===== src/rtl/regwrite_arbiter_pkg.sv =====
// Shared widths, write-request bundle and grant encoding for the
// register-file write arbiter and its scoreboard.
package regwrite_arbiter_pkg;

    localparam int REG_ADDR_W = 5;
    localparam int REG_DATA_W = 32;
    localparam int REG_COUNT  = 32;

    typedef logic [REG_ADDR_W-1:0] reg_addr_t;
    typedef logic [REG_DATA_W-1:0] reg_data_t;

    typedef struct packed {
        logic      valid;
        reg_addr_t dst;
        reg_data_t data;
    } wr_req_t;

    typedef enum logic [1:0] {
        GNT_NONE = 2'd0,
        GNT_ALU  = 2'd1,
        GNT_MEM  = 2'd2
    } grant_t;

    // Register x0 is hardwired, so it never maps to a scoreboard bit.
    function automatic logic [REG_COUNT-1:0] reg_onehot(
        input reg_addr_t r,
        input logic      en
    );
        reg_onehot = '0;
        if (en && (r != '0)) begin
            reg_onehot[r] = 1'b1;
        end
    endfunction

endpackage


===== src/rtl/regwrite_scoreboard.sv =====
// Pending-write scoreboard: one bit per architectural register, set on
// issue, cleared when the write port presents the write; set wins.
module regwrite_scoreboard
    import regwrite_arbiter_pkg::*;
(
    input  logic                  clock,
    input  logic                  reset_n,
    input  logic                  set_valid,
    input  logic [REG_ADDR_W-1:0] set_reg,
    input  logic                  clr_valid,
    input  logic [REG_ADDR_W-1:0] clr_reg,
    input  logic [REG_ADDR_W-1:0] rd_reg1,
    input  logic [REG_ADDR_W-1:0] rd_reg2,
    output logic                  busy1,
    output logic                  busy2
);

    logic [REG_COUNT-1:0] pending;
    logic [REG_COUNT-1:0] pending_next;
    logic [REG_COUNT-1:0] set_mask;
    logic [REG_COUNT-1:0] clr_mask;

    always_comb begin
        set_mask        = reg_onehot(set_reg, set_valid);
        clr_mask        = reg_onehot(clr_reg, clr_valid);
        pending_next    = (pending & ~clr_mask) | set_mask;
        pending_next[0] = 1'b0;
    end

    always_ff @(posedge clock) begin
        if (!reset_n) begin
            pending <= '0;
        end else begin
            pending <= pending_next;
        end
    end

    assign busy1 = pending[rd_reg1];
    assign busy2 = pending[rd_reg2];

endmodule


===== src/rtl/regwrite_arbiter.sv =====
// Two-source register-file write arbiter with starvation guard, one-cycle
// write port and pending-write scoreboard. Optional REGWRITE_BYPASS_EN.
module regwrite_arbiter
    import regwrite_arbiter_pkg::*;
#(
    parameter int STARVE_LIMIT = 3
) (
    input  logic                  clock,
    input  logic                  reset_n,
    input  logic                  alu_req,
    input  logic [REG_ADDR_W-1:0] alu_reg,
    input  logic [REG_DATA_W-1:0] alu_data,
    output logic                  alu_ack,
    input  logic                  mem_req,
    input  logic [REG_ADDR_W-1:0] mem_reg,
    input  logic [REG_DATA_W-1:0] mem_data,
    output logic                  mem_ack,
    output logic                  wr_en,
    output logic [REG_ADDR_W-1:0] wr_reg,
    output logic [REG_DATA_W-1:0] wr_data,
    input  logic                  issue_valid,
    input  logic [REG_ADDR_W-1:0] issue_reg,
    input  logic [REG_ADDR_W-1:0] rd_reg1,
    input  logic [REG_ADDR_W-1:0] rd_reg2,
    output logic                  busy1,
    output logic                  busy2
`ifdef REGWRITE_BYPASS_EN
    ,
    output logic                  byp1_valid,
    output logic [REG_DATA_W-1:0] byp1_data,
    output logic                  byp2_valid,
    output logic [REG_DATA_W-1:0] byp2_data
`endif
);

    localparam int STARVE_CLOG = $clog2(STARVE_LIMIT + 1);
    localparam int STARVE_W    = (STARVE_CLOG < 2) ? 2 : STARVE_CLOG;

    wr_req_t               alu_in;
    wr_req_t               mem_in;
    wr_req_t               win;
    grant_t                grant;
    logic [STARVE_W-1:0]   starve;
    logic                  starved;
    logic                  sb_busy1;
    logic                  sb_busy2;

    assign alu_in  = '{valid: alu_req, dst: alu_reg, data: alu_data};
    assign mem_in  = '{valid: mem_req, dst: mem_reg, data: mem_data};
    assign starved = (starve == STARVE_W'(STARVE_LIMIT));

    // Loads normally win; a starved ALU takes one grant to clear its count.
    always_comb begin
        grant = GNT_NONE;
        win   = '0;
        if (reset_n) begin
            if (alu_in.valid && (!mem_in.valid || starved)) begin
                grant = GNT_ALU;
            end else if (mem_in.valid) begin
                grant = GNT_MEM;
            end
        end
        unique case (grant)
            GNT_ALU: win = alu_in;
            GNT_MEM: win = mem_in;
            default: win = '0;
        endcase
    end

    assign alu_ack = (grant == GNT_ALU);
    assign mem_ack = (grant == GNT_MEM);

    always_ff @(posedge clock) begin
        if (!reset_n) begin
            starve <= '0;
        end else if (alu_ack) begin
            starve <= '0;
        end else if (alu_req && !starved) begin
            starve <= starve + STARVE_W'(1);
        end
    end

    // Writes to x0 are acknowledged but never reach the register file.
    always_ff @(posedge clock) begin
        if (!reset_n) begin
            wr_en   <= 1'b0;
            wr_reg  <= '0;
            wr_data <= '0;
        end else begin
            wr_en <= win.valid && (win.dst != '0);
            if (win.valid) begin
                wr_reg  <= win.dst;
                wr_data <= win.data;
            end
        end
    end

    regwrite_scoreboard u_scoreboard (
        .clock     (clock),
        .reset_n   (reset_n),
        .set_valid (issue_valid),
        .set_reg   (issue_reg),
        .clr_valid (wr_en),
        .clr_reg   (wr_reg),
        .rd_reg1   (rd_reg1),
        .rd_reg2   (rd_reg2),
        .busy1     (sb_busy1),
        .busy2     (sb_busy2)
    );

`ifdef REGWRITE_BYPASS_EN
    logic hit1;
    logic hit2;

    assign hit1 = wr_en && (wr_reg != '0) && (wr_reg == rd_reg1);
    assign hit2 = wr_en && (wr_reg != '0) && (wr_reg == rd_reg2);

    assign byp1_valid = hit1;
    assign byp2_valid = hit2;
    assign byp1_data  = hit1 ? wr_data : '0;
    assign byp2_data  = hit2 ? wr_data : '0;

    // A forwarded value satisfies the read unless a new issue reclaims it.
    assign busy1 = hit1 ? (issue_valid && (issue_reg == rd_reg1)) : sb_busy1;
    assign busy2 = hit2 ? (issue_valid && (issue_reg == rd_reg2)) : sb_busy2;
`else
    assign busy1 = sb_busy1;
    assign busy2 = sb_busy2;
`endif

endmodule


===== config.mk =====
export PLATFORM = asap7
export DESIGN_NAME = regwrite_arbiter
export DESIGN_NICKNAME = d
export VERILOG_FILES = /design/src/rtl/regwrite_arbiter_pkg.sv /design/src/rtl/regwrite_scoreboard.sv /design/src/rtl/regwrite_arbiter.sv
export SDC_FILE = /design/constraint.sdc
export NUM_CORES = 1
export LEC_CHECK = 0
export ABC_CLOCK_PERIOD_IN_PS = 531
export BUFFER_PORTS_ARGS = -buffer_cell BUFx2_ASAP7_75t_R
export CAP_MARGIN = 20
export CORE_MARGIN = 1.2
export CORE_UTILIZATION = 53
export CORNER = TC
export DETAILED_ROUTE_END_ITERATION = 10
export GPL_ROUTABILITY_DRIVEN = 0
export PLACE_DENSITY = 0.83
export SLEW_MARGIN = 20
export SYNTH_ARGS = -nofsm -noshare
export SYNTH_HDL_FRONTEND = slang
export SYNTH_HIERARCHICAL = 1
export SYNTH_MINIMUM_KEEP_SIZE = 0
export SYNTH_SLANG_ARGS = --single-unit

===== constraint.sdc =====
# times in ps, capacitances in fF
create_clock -name clock -period 531 [get_ports clock]
set_input_delay 159.3 -clock clock [delete_from_list [all_inputs] [get_ports clock]]
set_output_delay 159.3 -clock clock [all_outputs]
set_load 2 [all_outputs]

===== asap7_excerpts/config.mk =====
# From asap7/config.mk (excerpt)
# A value set with ?= is a default, which the design's own settings replace.
export DONT_USE_CELLS          = *x1p*_ASAP7* *xp*_ASAP7*
export DONT_USE_CELLS          += SDF* ICG*
export PLACE_DENSITY ?= 0.60
export MIN_ROUTING_LAYER       ?= M2
export MIN_CLK_ROUTING_LAYER   ?= M4
export MAX_ROUTING_LAYER       ?= M7

===== asap7_excerpts/tech.lef =====
# From asap7/lef/asap7_tech_1x_201209.lef (excerpt)
LAYER M1
  TYPE ROUTING ;
  DIRECTION VERTICAL ;
  PITCH 0.036 ;
  WIDTH 0.018 ;
END M1
LAYER M2
  TYPE ROUTING ;
  DIRECTION HORIZONTAL ;
  WIDTH 0.018 ;
  PITCH 0.045 0.036 ;
END M2
LAYER M3
  TYPE ROUTING ;
  DIRECTION VERTICAL ;
  PITCH 0.036 ;
  WIDTH 0.018 ;
END M3
LAYER M4
  TYPE ROUTING ;
  DIRECTION HORIZONTAL ;
  PITCH 0.048 ;
  WIDTH 0.024 ;
END M4
LAYER M5
  TYPE ROUTING ;
  DIRECTION VERTICAL ;
  PITCH 0.048 ;
  WIDTH 0.024 ;
END M5
LAYER M6
  TYPE ROUTING ;
  DIRECTION HORIZONTAL ;
  PITCH 0.064 ;
  WIDTH 0.032 ;
END M6
LAYER M7
  TYPE ROUTING ;
  DIRECTION VERTICAL ;
  PITCH 0.064 ;
  WIDTH 0.032 ;
  TYPE ROUTING ;
  DIRECTION VERTICAL ;
END M7
# From asap7/lef/asap7sc7p5t_28_R_1x_220121a.lef (excerpt)
SITE asap7sc7p5t
  CLASS CORE ;
  SIZE 0.054 BY 0.270 ;
END asap7sc7p5t

===== asap7_excerpts/setRC.tcl =====
# From asap7/setRC.tcl (excerpt)
# kohm/um and fF/um, for estimates until the routed wires are extracted.
set_layer_rc -layer M2 -resistance 4.62311E-02 -capacitance 1.84542E-01
set_layer_rc -layer M3 -resistance 3.63251E-02 -capacitance 1.53955E-01
set_layer_rc -layer M4 -resistance 2.03083E-02 -capacitance 1.89434E-01
set_layer_rc -layer M5 -resistance 1.93005E-02 -capacitance 1.71593E-01
set_layer_rc -layer M6 -resistance 1.18619E-02 -capacitance 1.76146E-01
set_layer_rc -layer M7 -resistance 1.25311E-02 -capacitance 1.47030E-01
set_wire_rc -signal -resistance 3.23151E-02 -capacitance 1.73323E-01
set_wire_rc -clock -resistance 5.13971E-02 -capacitance 1.44549E-01

===== asap7_excerpts/cells.lib =====
/* Excerpt of the cell library that the flow read, with its values unchanged. It holds, for a
   selection of cell families, the type with the most total area after synthesis of the first run.
   It also covers part of the worst setup path after synthesis of the first run. Delay tables are
   given for some arcs of that path. Of an arc's conditions, only those that set its delay on the
   path are kept. The other tables are samples, cut to their first index points. Units and nominal
   conditions, the same in each file, are given once. Everything else is left out. */
/* asap7/lib/NLDM/asap7sc7p5t_AO_RVT_TT_nldm_211120.lib.gz */
library (asap7sc7p5t_AO_RVT_TT_nldm_211120) {
  delay_model : table_lookup;
  capacitive_load_unit (1,ff);
  leakage_power_unit : "1pW";
  time_unit : "1ps";
  voltage_unit : "1V";
  nom_temperature : 25;
  nom_voltage : 0.7;
  operating_conditions (PVT_0P7V_25C) {
    process : 1;
    temperature : 25;
    voltage : 0.7;
  }
  lu_table_template (delay_template_7x7_x1) {
    variable_1 : input_net_transition;
    variable_2 : total_output_net_capacitance;
  }
  power_lut_template (power_template_7x7_x1) {
    variable_1 : input_transition_time;
    variable_2 : total_output_net_capacitance;
  }
  cell (AO222x2_ASAP7_75t_R) {
    area : 0.17496;
    leakage_power () {
      value : 205.099;
    }
    pin (Y) {
      direction : output;
      function : "(A1 * A2) + (B1 * B2) + (C1 * C2)";
      timing () {
        related_pin : "C2";
        timing_sense : positive_unate;
        timing_type : combinational;
        when : "(A1 * !A2 * B1 * !B2 * C1)";
        cell_fall (delay_template_7x7_x1) {
          index_1 ("5, 10, 20, 40, 80, 160, 320");
          index_2 ("1.44, 2.88, 5.76, 11.52, 23.04, 46.08, 92.16");
          values ( \
            "40.5849, 45.0399, 52.0314, 63.4369, 83.4487, 121.512, 196.625", \
            "41.8748, 46.3172, 53.2974, 64.7257, 84.8227, 122.881, 197.992", \
            "44.5652, 49.0092, 55.9678, 67.422, 87.5165, 125.581, 200.696", \
            "51.0127, 55.1861, 62.1381, 73.6316, 93.7644, 132.093, 207.202", \
            "62.172, 66.6142, 73.6987, 85.1891, 105.315, 143.44, 218.476", \
            "79.4633, 84.2532, 91.5735, 103.223, 123.747, 161.984, 237.115", \
            "103.417, 108.699, 116.553, 128.588, 149.251, 187.552, 263.01" \
          );
        }
      }
      internal_power () {
        related_pin : "C2";
        when : "(!A1 * !A2 * !B1 * !B2 * C1)";
        rise_power (power_template_7x7_x1) {
          index_1 ("5, 10, 20");
          index_2 ("1.44, 2.88");
          values ( \
            "0.170389, 0.177759", \
            "0.16827, 0.175299", \
            "0.159815, 0.164883" \
          );
        }
      }
    }
    pin (A1) {
      direction : input;
      capacitance : 0.547959;
      rise_capacitance : 0.540763;
      fall_capacitance : 0.547959;
    }
    pin (A2) {
      direction : input;
      capacitance : 0.514666;
      rise_capacitance : 0.51466;
      fall_capacitance : 0.514666;
    }
    pin (B1) {
      direction : input;
      capacitance : 0.544398;
      rise_capacitance : 0.537763;
      fall_capacitance : 0.544398;
    }
    pin (B2) {
      direction : input;
      capacitance : 0.499046;
      rise_capacitance : 0.499046;
      fall_capacitance : 0.497786;
    }
    pin (C1) {
      direction : input;
      capacitance : 0.589144;
      rise_capacitance : 0.589144;
      fall_capacitance : 0.588244;
    }
    pin (C2) {
      direction : input;
      capacitance : 0.545787;
      rise_capacitance : 0.545787;
      fall_capacitance : 0.538596;
    }
  }
}
/* asap7/lib/NLDM/asap7sc7p5t_INVBUF_RVT_TT_nldm_220122.lib.gz */
library (asap7sc7p5t_INVBUF_RVT_TT_nldm_211120) {
  lu_table_template (delay_template_7x7_x1) {
    variable_1 : input_net_transition;
    variable_2 : total_output_net_capacitance;
  }
  cell (BUFx12f_ASAP7_75t_R) {
    area : 0.26244;
    pin (Y) {
      direction : output;
      function : "A";
      timing () {
        related_pin : "A";
        timing_sense : positive_unate;
        timing_type : combinational;
        cell_rise (delay_template_7x7_x1) {
          index_1 ("5, 10, 20, 40, 80, 160, 320");
          index_2 ("5.76, 11.52, 23.04, 46.08, 92.16, 184.32, 368.64");
          values ( \
            "15.1862, 17.7752, 22.2719, 30.6077, 46.8387, 79.0733, 143.455", \
            "16.961, 19.547, 24.0485, 32.4115, 48.6556, 80.9249, 145.258", \
            "20.194, 22.7676, 27.2723, 35.6106, 51.8465, 84.1, 148.491", \
            "25.062, 27.7024, 32.2982, 40.6709, 56.8764, 89.1262, 153.534", \
            "31.7529, 34.5034, 39.1339, 47.5545, 63.868, 96.2138, 160.479", \
            "40.5799, 43.5814, 48.4611, 56.9025, 73.1442, 105.411, 169.9", \
            "51.7309, 55.1891, 60.4784, 69.1332, 85.4139, 117.54, 181.874" \
          );
        }
      }
    }
    pin (A) {
      direction : input;
      capacitance : 2.34288;
      rise_capacitance : 2.34288;
      fall_capacitance : 2.34141;
    }
  }
}
/* asap7/lib/NLDM/asap7sc7p5t_OA_RVT_TT_nldm_211120.lib.gz */
library (asap7sc7p5t_OA_RVT_TT_nldm_211120) {
  cell (OA211x2_ASAP7_75t_R) {
    area : 0.11664;
    leakage_power () {
      value : 158.446;
    }
    pin (Y) {
      direction : output;
      function : "(A1 * B * C) + (A2 * B * C)";
    }
    pin (A1) {
      direction : input;
      capacitance : 0.488092;
      rise_capacitance : 0.483123;
      fall_capacitance : 0.488092;
    }
    pin (A2) {
      direction : input;
      capacitance : 0.516908;
      rise_capacitance : 0.516651;
      fall_capacitance : 0.516908;
    }
    pin (B) {
      direction : input;
      capacitance : 0.393812;
      rise_capacitance : 0.393812;
      fall_capacitance : 0.387549;
    }
    pin (C) {
      direction : input;
      capacitance : 0.404454;
      rise_capacitance : 0.404454;
      fall_capacitance : 0.395856;
    }
  }
}
/* asap7/lib/NLDM/asap7sc7p5t_SEQ_RVT_TT_nldm_220123.lib */
library (asap7sc7p5t_SEQ_RVT_TT_nldm_220123) {
  power_lut_template (passive_power_template_7x1) {
    variable_1 : input_transition_time;
  }
  cell (DFFHQNx1_ASAP7_75t_R) {
    area : 0.2916;
    leakage_power () {
      value : 229.737;
    }
    pin (QN) {
      direction : output;
      function : "IQN";
    }
    pin (CLK) {
      direction : input;
      capacitance : 0.474736;
      rise_capacitance : 0.474467;
      fall_capacitance : 0.474736;
      internal_power () {
        when : "(!D * !QN)";
        fall_power (passive_power_template_7x1) {
          index_1 ("5, 10");
          values ( \
            "0.573837, 0.570405" \
          );
        }
      }
    }
    pin (D) {
      direction : input;
      capacitance : 0.558822;
      rise_capacitance : 0.558822;
      fall_capacitance : 0.555706;
    }
    ff (IQN,IQNN) {
      clocked_on : "CLK";
      next_state : "!D";
    }
  }
}
/* asap7/lib/NLDM/asap7sc7p5t_SIMPLE_RVT_TT_nldm_211120.lib.gz */
library (asap7sc7p5t_SIMPLE_RVT_TT_nldm_211120) {
  lu_table_template (delay_template_7x7_x1) {
    variable_1 : input_net_transition;
    variable_2 : total_output_net_capacitance;
  }
  cell (AND2x2_ASAP7_75t_R) {
    area : 0.08748;
    leakage_power () {
      value : 149.786;
    }
    pin (Y) {
      direction : output;
      function : "(A * B)";
    }
    pin (A) {
      direction : input;
      capacitance : 0.483326;
      rise_capacitance : 0.483326;
      fall_capacitance : 0.470103;
    }
    pin (B) {
      direction : input;
      capacitance : 0.526322;
      rise_capacitance : 0.526025;
      fall_capacitance : 0.526322;
    }
  }
  cell (NOR2x1_ASAP7_75t_R) {
    area : 0.08748;
    pin (Y) {
      direction : output;
      function : "(!A * !B)";
      timing () {
        related_pin : "B";
        timing_sense : negative_unate;
        timing_type : combinational;
        cell_fall (delay_template_7x7_x1) {
          index_1 ("5, 10, 20, 40, 80, 160, 320");
          index_2 ("0.72, 1.44, 2.88, 5.76, 11.52, 23.04, 46.08");
          values ( \
            "7.43746, 9.9339, 14.7059, 24.0768, 42.7838, 80.1094, 154.764", \
            "9.06089, 11.5417, 16.4448, 25.7787, 44.5342, 81.8424, 156.466", \
            "11.6821, 14.8341, 19.867, 29.299, 48.0189, 85.2409, 159.968", \
            "15.2783, 19.5744, 26.2043, 36.3938, 55.0684, 92.5107, 166.811", \
            "20.1884, 25.9605, 35.1044, 48.7026, 69.7167, 107.044, 181.205", \
            "26.9752, 34.8514, 47.2917, 66.0905, 94.0984, 135.964, 210.14", \
            "36.3657, 47.0843, 63.6853, 89.4632, 127.108, 184.665, 268.804" \
          );
        }
      }
    }
    pin (A) {
      direction : input;
      capacitance : 1.00136;
      rise_capacitance : 0.963743;
      fall_capacitance : 1.00136;
    }
    pin (B) {
      direction : input;
      capacitance : 1.01718;
      rise_capacitance : 1.01718;
      fall_capacitance : 1.01471;
    }
  }
}

Cells and area after synthesis of the first run, for the excerpt's cell types
{"cell": "DFFHQNx1", "count": 71, "area_um2": 20.704}
{"cell": "AO222x2", "count": 29, "area_um2": 5.074}
{"cell": "AND2x2", "count": 51, "area_um2": 4.461}
{"cell": "OA211x2", "count": 28, "area_um2": 3.266}
{"cell": "NOR2x1", "count": 20, "area_um2": 1.750}
{"cell": "BUFx12f", "count": 3, "area_um2": 0.787}
{"cell": "other types (21)", "count": 280, "area_um2": 23.722}
{"cell": "total", "count": 482, "area_um2": 59.763}

Cell delays on the worst setup path before layout of the first run
Ideal clock, no wire load.
{"block": "synth_launch", "kind": "input port to output port", "input_arrival_ps": 159.3}
{"cell": "BUFx6f", "arc": "A to Y", "edge_in_out": "rise to rise", "input_slew_ps": 0.0, "load_fF": 9.61, "arc_delay_ps": 18.2, "t_out_ps": 177.5}
{"cell": "BUFx12f", "arc": "A to Y", "edge_in_out": "rise to rise", "input_slew_ps": 18.3, "load_fF": 7.18, "arc_delay_ps": 20.3, "t_out_ps": 197.8}
{"cell": "NOR2x1", "arc": "B to Y", "edge_in_out": "rise to fall", "input_slew_ps": 10.7, "load_fF": 0.57, "arc_delay_ps": 8.7, "t_out_ps": 206.5}
{"cell": "AO21x1", "arc": "B to Y", "edge_in_out": "fall to fall", "input_slew_ps": 16.4, "load_fF": 0.54, "arc_delay_ps": 22.9, "t_out_ps": 229.5}
{"cell": "AO222x2", "arc": "C2 to Y", "edge_in_out": "fall to fall", "input_slew_ps": 8.8, "load_fF": 0.55, "arc_delay_ps": 38.8, "t_out_ps": 268.3}
{"cell": "OR4x1", "arc": "C to Y", "edge_in_out": "fall to fall", "input_slew_ps": 12.6, "load_fF": 0.59, "arc_delay_ps": 36.8, "t_out_ps": 305.1}
{"cell": "AND4x2", "arc": "A to Y", "edge_in_out": "fall to fall", "input_slew_ps": 13.1, "load_fF": 2.00, "arc_delay_ps": 20.6, "t_out_ps": 325.7}
{"block": "synth_path_end", "arrival_time_ps": 325.7, "t_required_ps": 371.7, "path_slack_ps": 46.0}

==> flow_metrics.env, run 1 <==
export IMPL_status="finished clean"
export IMPL_clock_latency_ps=63
export IMPL_swShare=0.287
export IMPL_ff2ff_setup_slack_ps=267
export IMPL_nFillCells=556
export IMPL_p_leak_nw=63.0
export IMPL_period_share=0.990
export IMPL_drc=0
export IMPL_slowest_stage="OR5x1"
export IMPL_coreArea_sq_um=108
export IMPL_cap_violations=0
export IMPL_crit_path_max_fanout=19
export IMPL_vdd_drop_max_mv=1.43
export IMPL_max_stage_delay_ps=48
export IMPL_die_y_microns=13.0
export IMPL_start_util=0.553
export IMPL_synth_cell_types=27
export IMPL_ant_nets=0
export IMPL_cts_htree_levels=3
export IMPL_synth_seq_cells=71
export IMPL_worstPathRequired_ps=372
export IMPL_grt_pass1_wl_microns=2240
export IMPL_clockPowerShare=0.268
export IMPL_grt_max_degree=48
export IMPL_intPower_mw=0.241
export IMPL_syn2layout_area_growth_pct=18.4
export IMPL_nNetsFinal=696
export IMPL_clockBufferDepth=2
export IMPL_synth_area_per_cell_sq_um=0.124
export IMPL_final_area_sq_um=70.8
export IMPL_cts_sinks=71
export IMPL_cpMostUsedCell="BUFx2"
export IMPL_root_buffer="BUFx2"
export IMPL_worstSetupPathType="in -> out"
export IMPL_fin_worst_skew_ps=6.21
export IMPL_cp_start_kind="input port"
export IMPL_cts_buffers=9
export IMPL_grt_usage=0.102
export IMPL_chipWidth_microns=13.0
export IMPL_routed_wl_microns=1430
export IMPL_cts_tree="done"
export IMPL_syn_num_nets=576
export IMPL_slew_violations=0
export IMPL_grt_remaining_overflow=0
export IMPL_powerDensity_mw_per_mm2=4780
export IMPL_tightest_slew_ps=113
export IMPL_dr_total_vias=5058
export IMPL_slew_headroom=0.647
export IMPL_drive_gt1_frac=0.489
export IMPL_yosysSeqAreaShare=0.346
export IMPL_drt_initial_drc_count=169
export IMPL_ys_top_cells_by_area="DFFHQNx1, AO222x2, AND2x2, OA211x2, INVx1"
export IMPL_fin_crit_ps=526
export IMPL_io_buffers=135
export IMPL_firstDrtPassIters=4
export IMPL_cts_setup_buffers=0
export IMPL_clk_pin_slew_ps=35
export IMPL_endpoint_kind="output port"
export IMPL_syn_inst=482
export IMPL_diodes=0
export IMPL_fmax_mhz=1900
export IMPL_fin_setup_tns_ps=0
export IMPL_hold_violations=0
export IMPL_die_area_sq_um=169
export IMPL_first_global_vias=4871
export IMPL_wl_per_cell_microns=2.10
export IMPL_crit_chain="BUFx2, BUFx12f, NAND2x1, OA211x2, AO21x1, OR5x1, AND4x2, BUFx2"
export IMPL_hpwl_microns=1150
export IMPL_viasPerCell=7.41
export IMPL_synth_top_cell_area_share=0.346
export IMPL_finalSetupViolCount=0
export IMPL_synth_area_sq_um=59.8
export IMPL_comb_power_share=0.234
export IMPL_rsz0062_at_grt="false"
export IMPL_switching_power_mw=0.0969
export IMPL_ys_warn_count=33
export IMPL_worstPathArrival_ps=366
export IMPL_synth_top_area_cell="DFFHQNx1"
export IMPL_dpl_cell_area_sq_um=69.3
export IMPL_largest_reg_flops=32
export IMPL_ios=136
export IMPL_hold_class="reg -> reg"
export IMPL_pwr_share_seq=0.498
export IMPL_fp_row_count=38
[power by group through the flow]
stage | combinational (mW) | sequential [mW] | clock [mW]
6_report | 0.0791 | 0.168 | 0.0906
2_1_floorplan | 0.0573 | 0.175 | 0
5_1_grt | 0.0825 | 0.168 | 0.0964
3_5_place_dp | 0.0784 | 0.175 | 0
3_3_place_gp | 0.0774 | 0.175 | 0
4_1_cts | 0.0786 | 0.168 | 0.0910
[layer usage]
| metal | vias to the layer above | GRT usage | routed length, microns |
|---|---|---|---|
| M7 | - | 0 | 0 |
| M6 | 0 | 0 | 0 |
| M4 | 73 | 0.0620 | 217 |
| M3 | 412 | 0.198 | 674 |
| M5 | 0 | 0.0398 | 71 |
| M2 | 2605 | 0.201 | 469 |
| M1 | 1968 | - | - |
[synthesized netlist by cell type]
cell and n:
AND5x1 2, AO22x1 5, AO221x1 11, AND2x2 51
AND3x1 23, BUFx2 20, OA211x2 28, AND4x2 2
DFFHQNx1 71, OR5x1 1, AO32x1 10, OR2x2 3
INVx2 1, NOR2x1 20, OR4x1 8, NAND2x1 27
BUFx4f 2, AO21x1 23, OAI21x1 2, AO222x2 29
BUFx3 8, AND4x1 11, INVx1 74, BUFx6f 2
OA21x2 23, BUFx12f 3, AOI21x1 22
[cells in the final DEF, fill, tap and decap left out, drive strengths merged]
cell type	n
INV	77
OAI21	2
AO222	29
OA21	23
OR5	1
OR2	3
NAND2	27
DFFHQN	71
AOI21	22
AO21	23
AND2	51
AO22	5
AND4	13
AO221	11
AND3	23
OR4	8
NOR2	20
AND5	2
OA211	28
AO32	10
BUF	158
[worst max-delay path: cells and delay by family]
kind                   cells  cell delay (ps)
AOI/OAI and AO/OA          2               60
buffers and inverters      3               63
and+or+nand+nor            3               79
[cells by family after synthesis]
| group | after synthesis | synth area share |
|---|---|---|
| AO/OA/AOI/OAI | 153 | 0.317 |
| buffers and inverters | 110 | 0.113 |
| flip-flops | 71 | 0.346 |
| AND/OR/NAND/NOR | 148 | 0.224 |
[per-stage QoR]
step,power (mW),hold slack [ps],std cells,setup WS (ps),utilization
floorplan,0.232,67.8,482,46.0,-
global placement,0.253,71.3,667,10.8,0.641
detailed placement,0.254,71.0,667,7.42,0.641
CTS,0.338,70.1,683,7.09,0.654
global route,0.347,71.2,683,0.288,0.655
finish,0.338,70.4,683,5.28,0.655
[cell type report]
class                   count  area (sq um)  area share
clock buffers              14          1.24      0.0175
flip-flops and latches     71          20.7       0.293
inverters                  75          3.30      0.0466
multi-input cells         301          32.3       0.456
clock inverters             2         0.146     0.00206
repair buffers            144          10.9       0.154
well taps                  76          2.22      0.0313
[path summary, 6_finish.rpt]
kind | start | to | cells past startpoint
max | rd_reg1[1] | busy1 | 8
min | u_scoreboard/pending[18]$_SDFF_PN0_ | u_scoreboard/pending[18]$_SDFF_PN0_ | 2
min reg2reg | u_scoreboard/pending[18]$_SDFF_PN0_ | u_scoreboard/pending[18]$_SDFF_PN0_ | 2
max reg2reg | starve[1]$_SDFFE_PP0P_ | wr_data[1]$_SDFFE_PN0P_ | 5
[timing repair]
action,4_1_cts,5_1_grt
resized for setup,0,1
hold buffers,0,0
hold endpoints to repair,0,0
endpoints found under the setup margin,0,1
Power figures use the tool's default switching activity.
==> run 2: changes to the inputs <==
--- a/config.mk
+++ b/config.mk
@@ -14,6 +14,7 @@
 export DETAILED_ROUTE_END_ITERATION = 10
 export GPL_ROUTABILITY_DRIVEN = 0
 export PLACE_DENSITY = 0.83
+export SETUP_SLACK_MARGIN = 20.0
 export SLEW_MARGIN = 20
 export SYNTH_ARGS = -nofsm -noshare
 export SYNTH_HDL_FRONTEND = slang
==> constraint.sdc (replaced) <==
# times in ps, capacitances in fF
create_clock -name clock -period 531 [get_ports clock]
set_input_delay 79.65 -clock clock [delete_from_list [all_inputs] [get_ports clock]]
set_output_delay 79.65 -clock clock [all_outputs]
set_load 2 [all_outputs]
==> flow_metrics.env, run 2 (synthesis results as in run 1) <==
export IMPL_p_leak_nw=62.1
export IMPL_fp_row_count=38
export IMPL_first_global_vias=4657
export IMPL_nNetsFinal=689
export IMPL_viasPerCell=7.34
export IMPL_finalSetupViolCount=0
export IMPL_hold_buffers=0
export IMPL_place_ws_ps=136
export IMPL_crit_path_max_fanout=27
export IMPL_drc=0
export IMPL_largest_reg_flops=32
export IMPL_cap_violations=0
export IMPL_cts_resized_gates=0
export IMPL_grt_pass1_wl_microns=2180
export IMPL_clock_latency_ps=65
export IMPL_hold_violations=0
export IMPL_hold_class="in -> reg"
export IMPL_die_y_microns=13.0
export IMPL_ios=136
export IMPL_final_cell_mix="BUFx2, INVx1, DFFHQNx1"
export IMPL_setup_ws_ps=132
export IMPL_die_area_sq_um=169
export IMPL_worstSetupPathType="in -> out"
export IMPL_syn2layout_area_growth_pct=17.3
export IMPL_layout_commonest_cell="BUFx2"
export IMPL_worstPathRequired_ps=451
export IMPL_clockBufferDepth=2
export IMPL_routed_wl_microns=1390
export IMPL_drt_initial_drc_count=150
export IMPL_status="finished clean"
export IMPL_use_m4=0.0610
export IMPL_clk_pin_slew_ps=35
export IMPL_dr_total_vias=4963
export IMPL_start_util=0.553
export IMPL_chipWidth_microns=13.0
export IMPL_root_buffer="BUFx2"
export IMPL_cp_start_kind="input port"
export IMPL_dpl_cell_area_sq_um=68.5
export IMPL_cts_setup_buffers=0
export IMPL_drive_gt1_frac=0.483
export IMPL_fin_setup_tns_ps=0
export IMPL_fmax_mhz=2510
export IMPL_slew_violations=0
export IMPL_fin_worst_skew_ps=6.33
export IMPL_worstPathArrival_ps=319
export IMPL_hpwl_microns=1110
export IMPL_fin_crit_ps=399
export IMPL_cts_tree="done"
export IMPL_diodes=0
export IMPL_tightest_slew_ps=239
export IMPL_cts_sinks=71
export IMPL_firstDrtPassIters=4
export IMPL_wl_per_cell_microns=2.05
export IMPL_powerDensity_mw_per_mm2=4910
export IMPL_final_area_sq_um=70.1
export IMPL_slew_headroom=0.252
export IMPL_coreArea_sq_um=108
export IMPL_period_share=0.752
export IMPL_grt_remaining_overflow=0
export IMPL_use_m3=0.186
export IMPL_io_buffers=135
export IMPL_endpoint_kind="output port"
export IMPL_grt_usage=0.0989
export IMPL_ant_nets=0
export IMPL_grt_busiest_layer="M2"
export IMPL_cts_buffers=9
export IMPL_grt_max_degree=42
export IMPL_rsz0062_at_grt="false"
export IMPL_m2_usage=0.202
export IMPL_cts_htree_levels=3
export IMPL_vdd_drop_max_mv=1.69
## run 2: stage by stage
step / total power [mW] / hold slack, ps / util / cells
floorplan: 0.232 / 67.8 / - / 482
global placement: 0.251 / 69.4 / 0.634 / 660
detailed placement: 0.252 / 70.9 / 0.634 / 660
CTS: 0.345 / 52.4 / 0.649 / 676
global route: 0.353 / 47.6 / 0.649 / 676
finish: 0.344 / 54.3 / 0.649 / 676
## run 2: area by class of cell
type                            instances  area (sq um)
Clock inverter                          1        0.0729
Inverter                               75          3.30
Fill cell                             599          38.0
Sequential cell                        71          20.7
Multi-Input combinational cell        301          32.3
Timing Repair Buffer                  137          10.0
Tap cell                               76          2.22
Clock buffer                           15          1.49
## run 2: path summary, 6_finish.rpt
path,cells after the start,startpoint,to,slack [ps]
hold reg to reg,2,u_scoreboard/pending[10]$_SDFF_PN0_,u_scoreboard/pending[10]$_SDFF_PN0_,70
setup / recovery,7,rd_reg2[1],busy2,132
hold / removal,3,alu_data[3],wr_data[3]$_SDFFE_PN0P_,54
setup reg to reg,5,starve[1]$_SDFFE_PP0P_,wr_data[1]$_SDFFE_PN0P_,238
## run 2: routing by layer
| layer | part of all wire | vias to the layer above | wire, microns |
|---|---|---|---|
| M1 | - | 1954 | - |
| M2 | 0.34 | 2567 | 473 |
| M7 | 0 | - | 0 |
| M3 | 0.46 | 373 | 637 |
| M5 | 0.046 | 0 | 64 |
| M4 | 0.15 | 69 | 212 |
| M6 | 0 | 0 | 0 |
## run 2: power breakdown
part	internal [mW]	switching [mW]
clock network	0.0454	0.0536
registers	0.166	0.00278
logic	0.0374	0.0397
## run 2: worst max-delay path, cell delays in order
cell and delay (ps):
BUFx2 56, INVx1 32, OA211x2 45, OA21x2 24, OR4x1 37, AND4x2 20
BUFx2 21
==> run 3: changes to the inputs <==
--- a/config.mk
+++ b/config.mk
@@ -5,15 +5,15 @@
 export SDC_FILE = /design/constraint.sdc
 export NUM_CORES = 1
 export LEC_CHECK = 0
-export ABC_CLOCK_PERIOD_IN_PS = 531
+export ABC_CLOCK_PERIOD_IN_PS = 350
 export BUFFER_PORTS_ARGS = -buffer_cell BUFx2_ASAP7_75t_R
 export CAP_MARGIN = 20
 export CORE_MARGIN = 1.2
-export CORE_UTILIZATION = 53
+export CORE_UTILIZATION = 48
 export CORNER = TC
 export DETAILED_ROUTE_END_ITERATION = 10
 export GPL_ROUTABILITY_DRIVEN = 0
-export PLACE_DENSITY = 0.83
+export PLACE_DENSITY = 0.79
 export SETUP_SLACK_MARGIN = 20.0
 export SLEW_MARGIN = 20
 export SYNTH_ARGS = -nofsm -noshare
==> constraint.sdc (replaced) <==
# times in ps, capacitances in fF
create_clock -name clock -period 350 [get_ports clock]
set_input_delay 52.5 -clock clock [delete_from_list [all_inputs] [get_ports clock]]
set_output_delay 52.5 -clock clock [all_outputs]
set_load 2 [all_outputs]
==> flow_metrics.env, run 3 (synthesis results as in run 1) <==
export IMPL_status="finished clean"
export IMPL_dr_total_vias=5071
export IMPL_crit_path_max_fanout=3
export IMPL_regArea_sq_um=20.7
export IMPL_drt_initial_drc_count=161
export IMPL_hold_class="in -> reg"
export IMPL_fin_crit_ps=338
export IMPL_wl_per_cell_microns=2.16
export IMPL_die_area_sq_um=184
export IMPL_layoutNonFillerInstCount=694
export IMPL_dpl_cell_area_sq_um=69.3
export IMPL_syn2layout_area_growth_pct=21.2
export IMPL_grt_remaining_overflow=0
export IMPL_fmax_mhz=2960
export IMPL_whs_path_depth=3
export IMPL_grt_pass1_wl_microns=2340
export IMPL_endpoint_kind="output port"
export IMPL_hpwl_microns=1160
export IMPL_slew_headroom=0.685
export IMPL_routed_wl_microns=1500
export IMPL_period_share=0.966
export IMPL_fin_setup_tns_ps=0
export IMPL_cap_violations=0
export IMPL_fin_util=0.606
export IMPL_die_y_microns=13.6
export IMPL_grt_usage=0.0990
export IMPL_cts_sinks=71
export IMPL_drc=0
export IMPL_drive_gt1_frac=0.497
export IMPL_ant_nets=0
export IMPL_finalSetupViolCount=0
export IMPL_cp_start_kind="flip-flop"
export IMPL_cts_htree_levels=3
export IMPL_nNetsFinal=704
export IMPL_cts_buffers=9
export IMPL_first_global_vias=4865
export IMPL_ff2ff_setup_slack_ps=101
export IMPL_worstSetupPathType="reg -> out"
export IMPL_clock_latency_ps=63
export IMPL_layout_commonest_cell="BUFx2"
export IMPL_final_cell_mix="BUFx2, INVx1, DFFHQNx1"
export IMPL_nFillCells=614
export IMPL_slew_violations=0
export IMPL_reg2reg_depth=5
export IMPL_rsz0062_at_grt="true"
export IMPL_clockBufferDepth=2
export IMPL_placed_cells=670
export IMPL_design_power_total_mw=0.581
export IMPL_rr_startpoint="starve[1]$_SDFFE_PP0P_"
export IMPL_hold_violations=0
export IMPL_min_delay_start="alu_req"
export IMPL_fp_row_count=40
export IMPL_vdd_drop_max_mv=2.87
export IMPL_clk_pin_slew_ps=23
export IMPL_tightest_slew_ps=101
export IMPL_powerDensity_mw_per_mm2=8030
export IMPL_largest_reg_flops=32
export IMPL_hold_buffers=0
export IMPL_r2r_end="wr_data[5]$_SDFFE_PN0P_"
export IMPL_grt_max_degree=44
export IMPL_chipWidth_microns=13.6
export IMPL_ios=136
export IMPL_viasPerCell=7.31
export IMPL_min_to="starve[1]$_SDFFE_PP0P_"
export IMPL_coreArea_sq_um=120
export IMPL_final_area_sq_um=72.4
export IMPL_p_leak_nw=66.2
export IMPL_start_util=0.500
export IMPL_fin_worst_skew_ps=4.10
export IMPL_root_buffer="BUFx4"
export IMPL_worstPathArrival_ps=286
export IMPL_firstDrtPassIters=4
export IMPL_io_buffers=135
export IMPL_cts_tree="done"
export IMPL_multi_input_area_sq_um=32.4
export IMPL_worstPathRequired_ps=298
export IMPL_diodes=0
## run 3: changes by cell type in the layout (fill, tap and decap cells not counted)
| cell | delta |
|---|---|
| AND3x1 | -1 |
| AND3x2 | +1 |
| BUFx10 | -2 |
| BUFx2 | -11 |
| BUFx24 | +2 |
| BUFx3 | +13 |
| BUFx4 | +9 |
| BUFx6f | +3 |
| INVx3 | -1 |
| OA211x2 | +1 |
## run 3: worst max-delay path by stage
stage                                              startpoint  slack [ps]  cells after the start  endpoint
after global placement                             rd_reg1[1]          34                      8     busy1
after floorplan                                    rd_reg2[1]          79                      7     busy2
after detailed placement                           rd_reg1[1]          33                      8     busy1
after global routing      u_scoreboard/pending[17]$_SDFF_PN0_           1                      6     busy2
after CTS                 u_scoreboard/pending[17]$_SDFF_PN0_          11                      6     busy1
final                     u_scoreboard/pending[17]$_SDFF_PN0_          12                      6     busy1
## run 3: where the power goes
group	switching, mW	internal [mW]	leakage [nW]
combinational	0.0616	0.0591	47.4
clock	0.0835	0.121	2.98
sequential	0.00418	0.252	15.8
## run 3: final cells by class
| type | count | area share |
|---|---|---|
| repair buffers | 151 | 0.158 |
| clock buffers | 15 | 0.0306 |
| flip-flops and latches | 71 | 0.286 |
| well taps | 80 | 0.0322 |
| multi-input cells | 302 | 0.448 |
| inverters | 75 | 0.0455 |
## run 3: worst max-delay path: stages, from the launching register on
cell      delay (ps)
DFFHQNx1          71
NOR2x1            16
AO21x1            24
AO222x2           40
OR4x1             33
AND4x2            18
BUFx3             18
## run 3: repair_timing
| item | in CTS | in global routing |
|---|---|---|
| pin swaps | 10 | 2 |
| gates resized for setup | 3 | 0 |
| gates cloned | 1 | 0 |
| setup buffers | 7 | 1 |
| setup endpoints to repair | 4 | 2 |
## run 3: through the flow
stage / hold WS (ps) / setup WS, ps
floorplan: 63.8 / 78.6
global placement: 71.1 / 34.1
detailed placement: 71.4 / 32.6
CTS: 31.0 / 10.7
global route: 29.4 / 1.30
finish: 32.2 / 11.9
## run 3: per-layer routing
| metal | global-route usage | routed length (microns) | part of all wire |
|---|---|---|---|
| M2 | 0.202 | 523 | 0.35 |
| M3 | 0.191 | 706 | 0.47 |
| M4 | 0.0512 | 190 | 0.13 |
| M6 | 0 | 0 | 0 |
| M5 | 0.0421 | 77 | 0.051 |
| M7 | 0 | 0 | 0 |
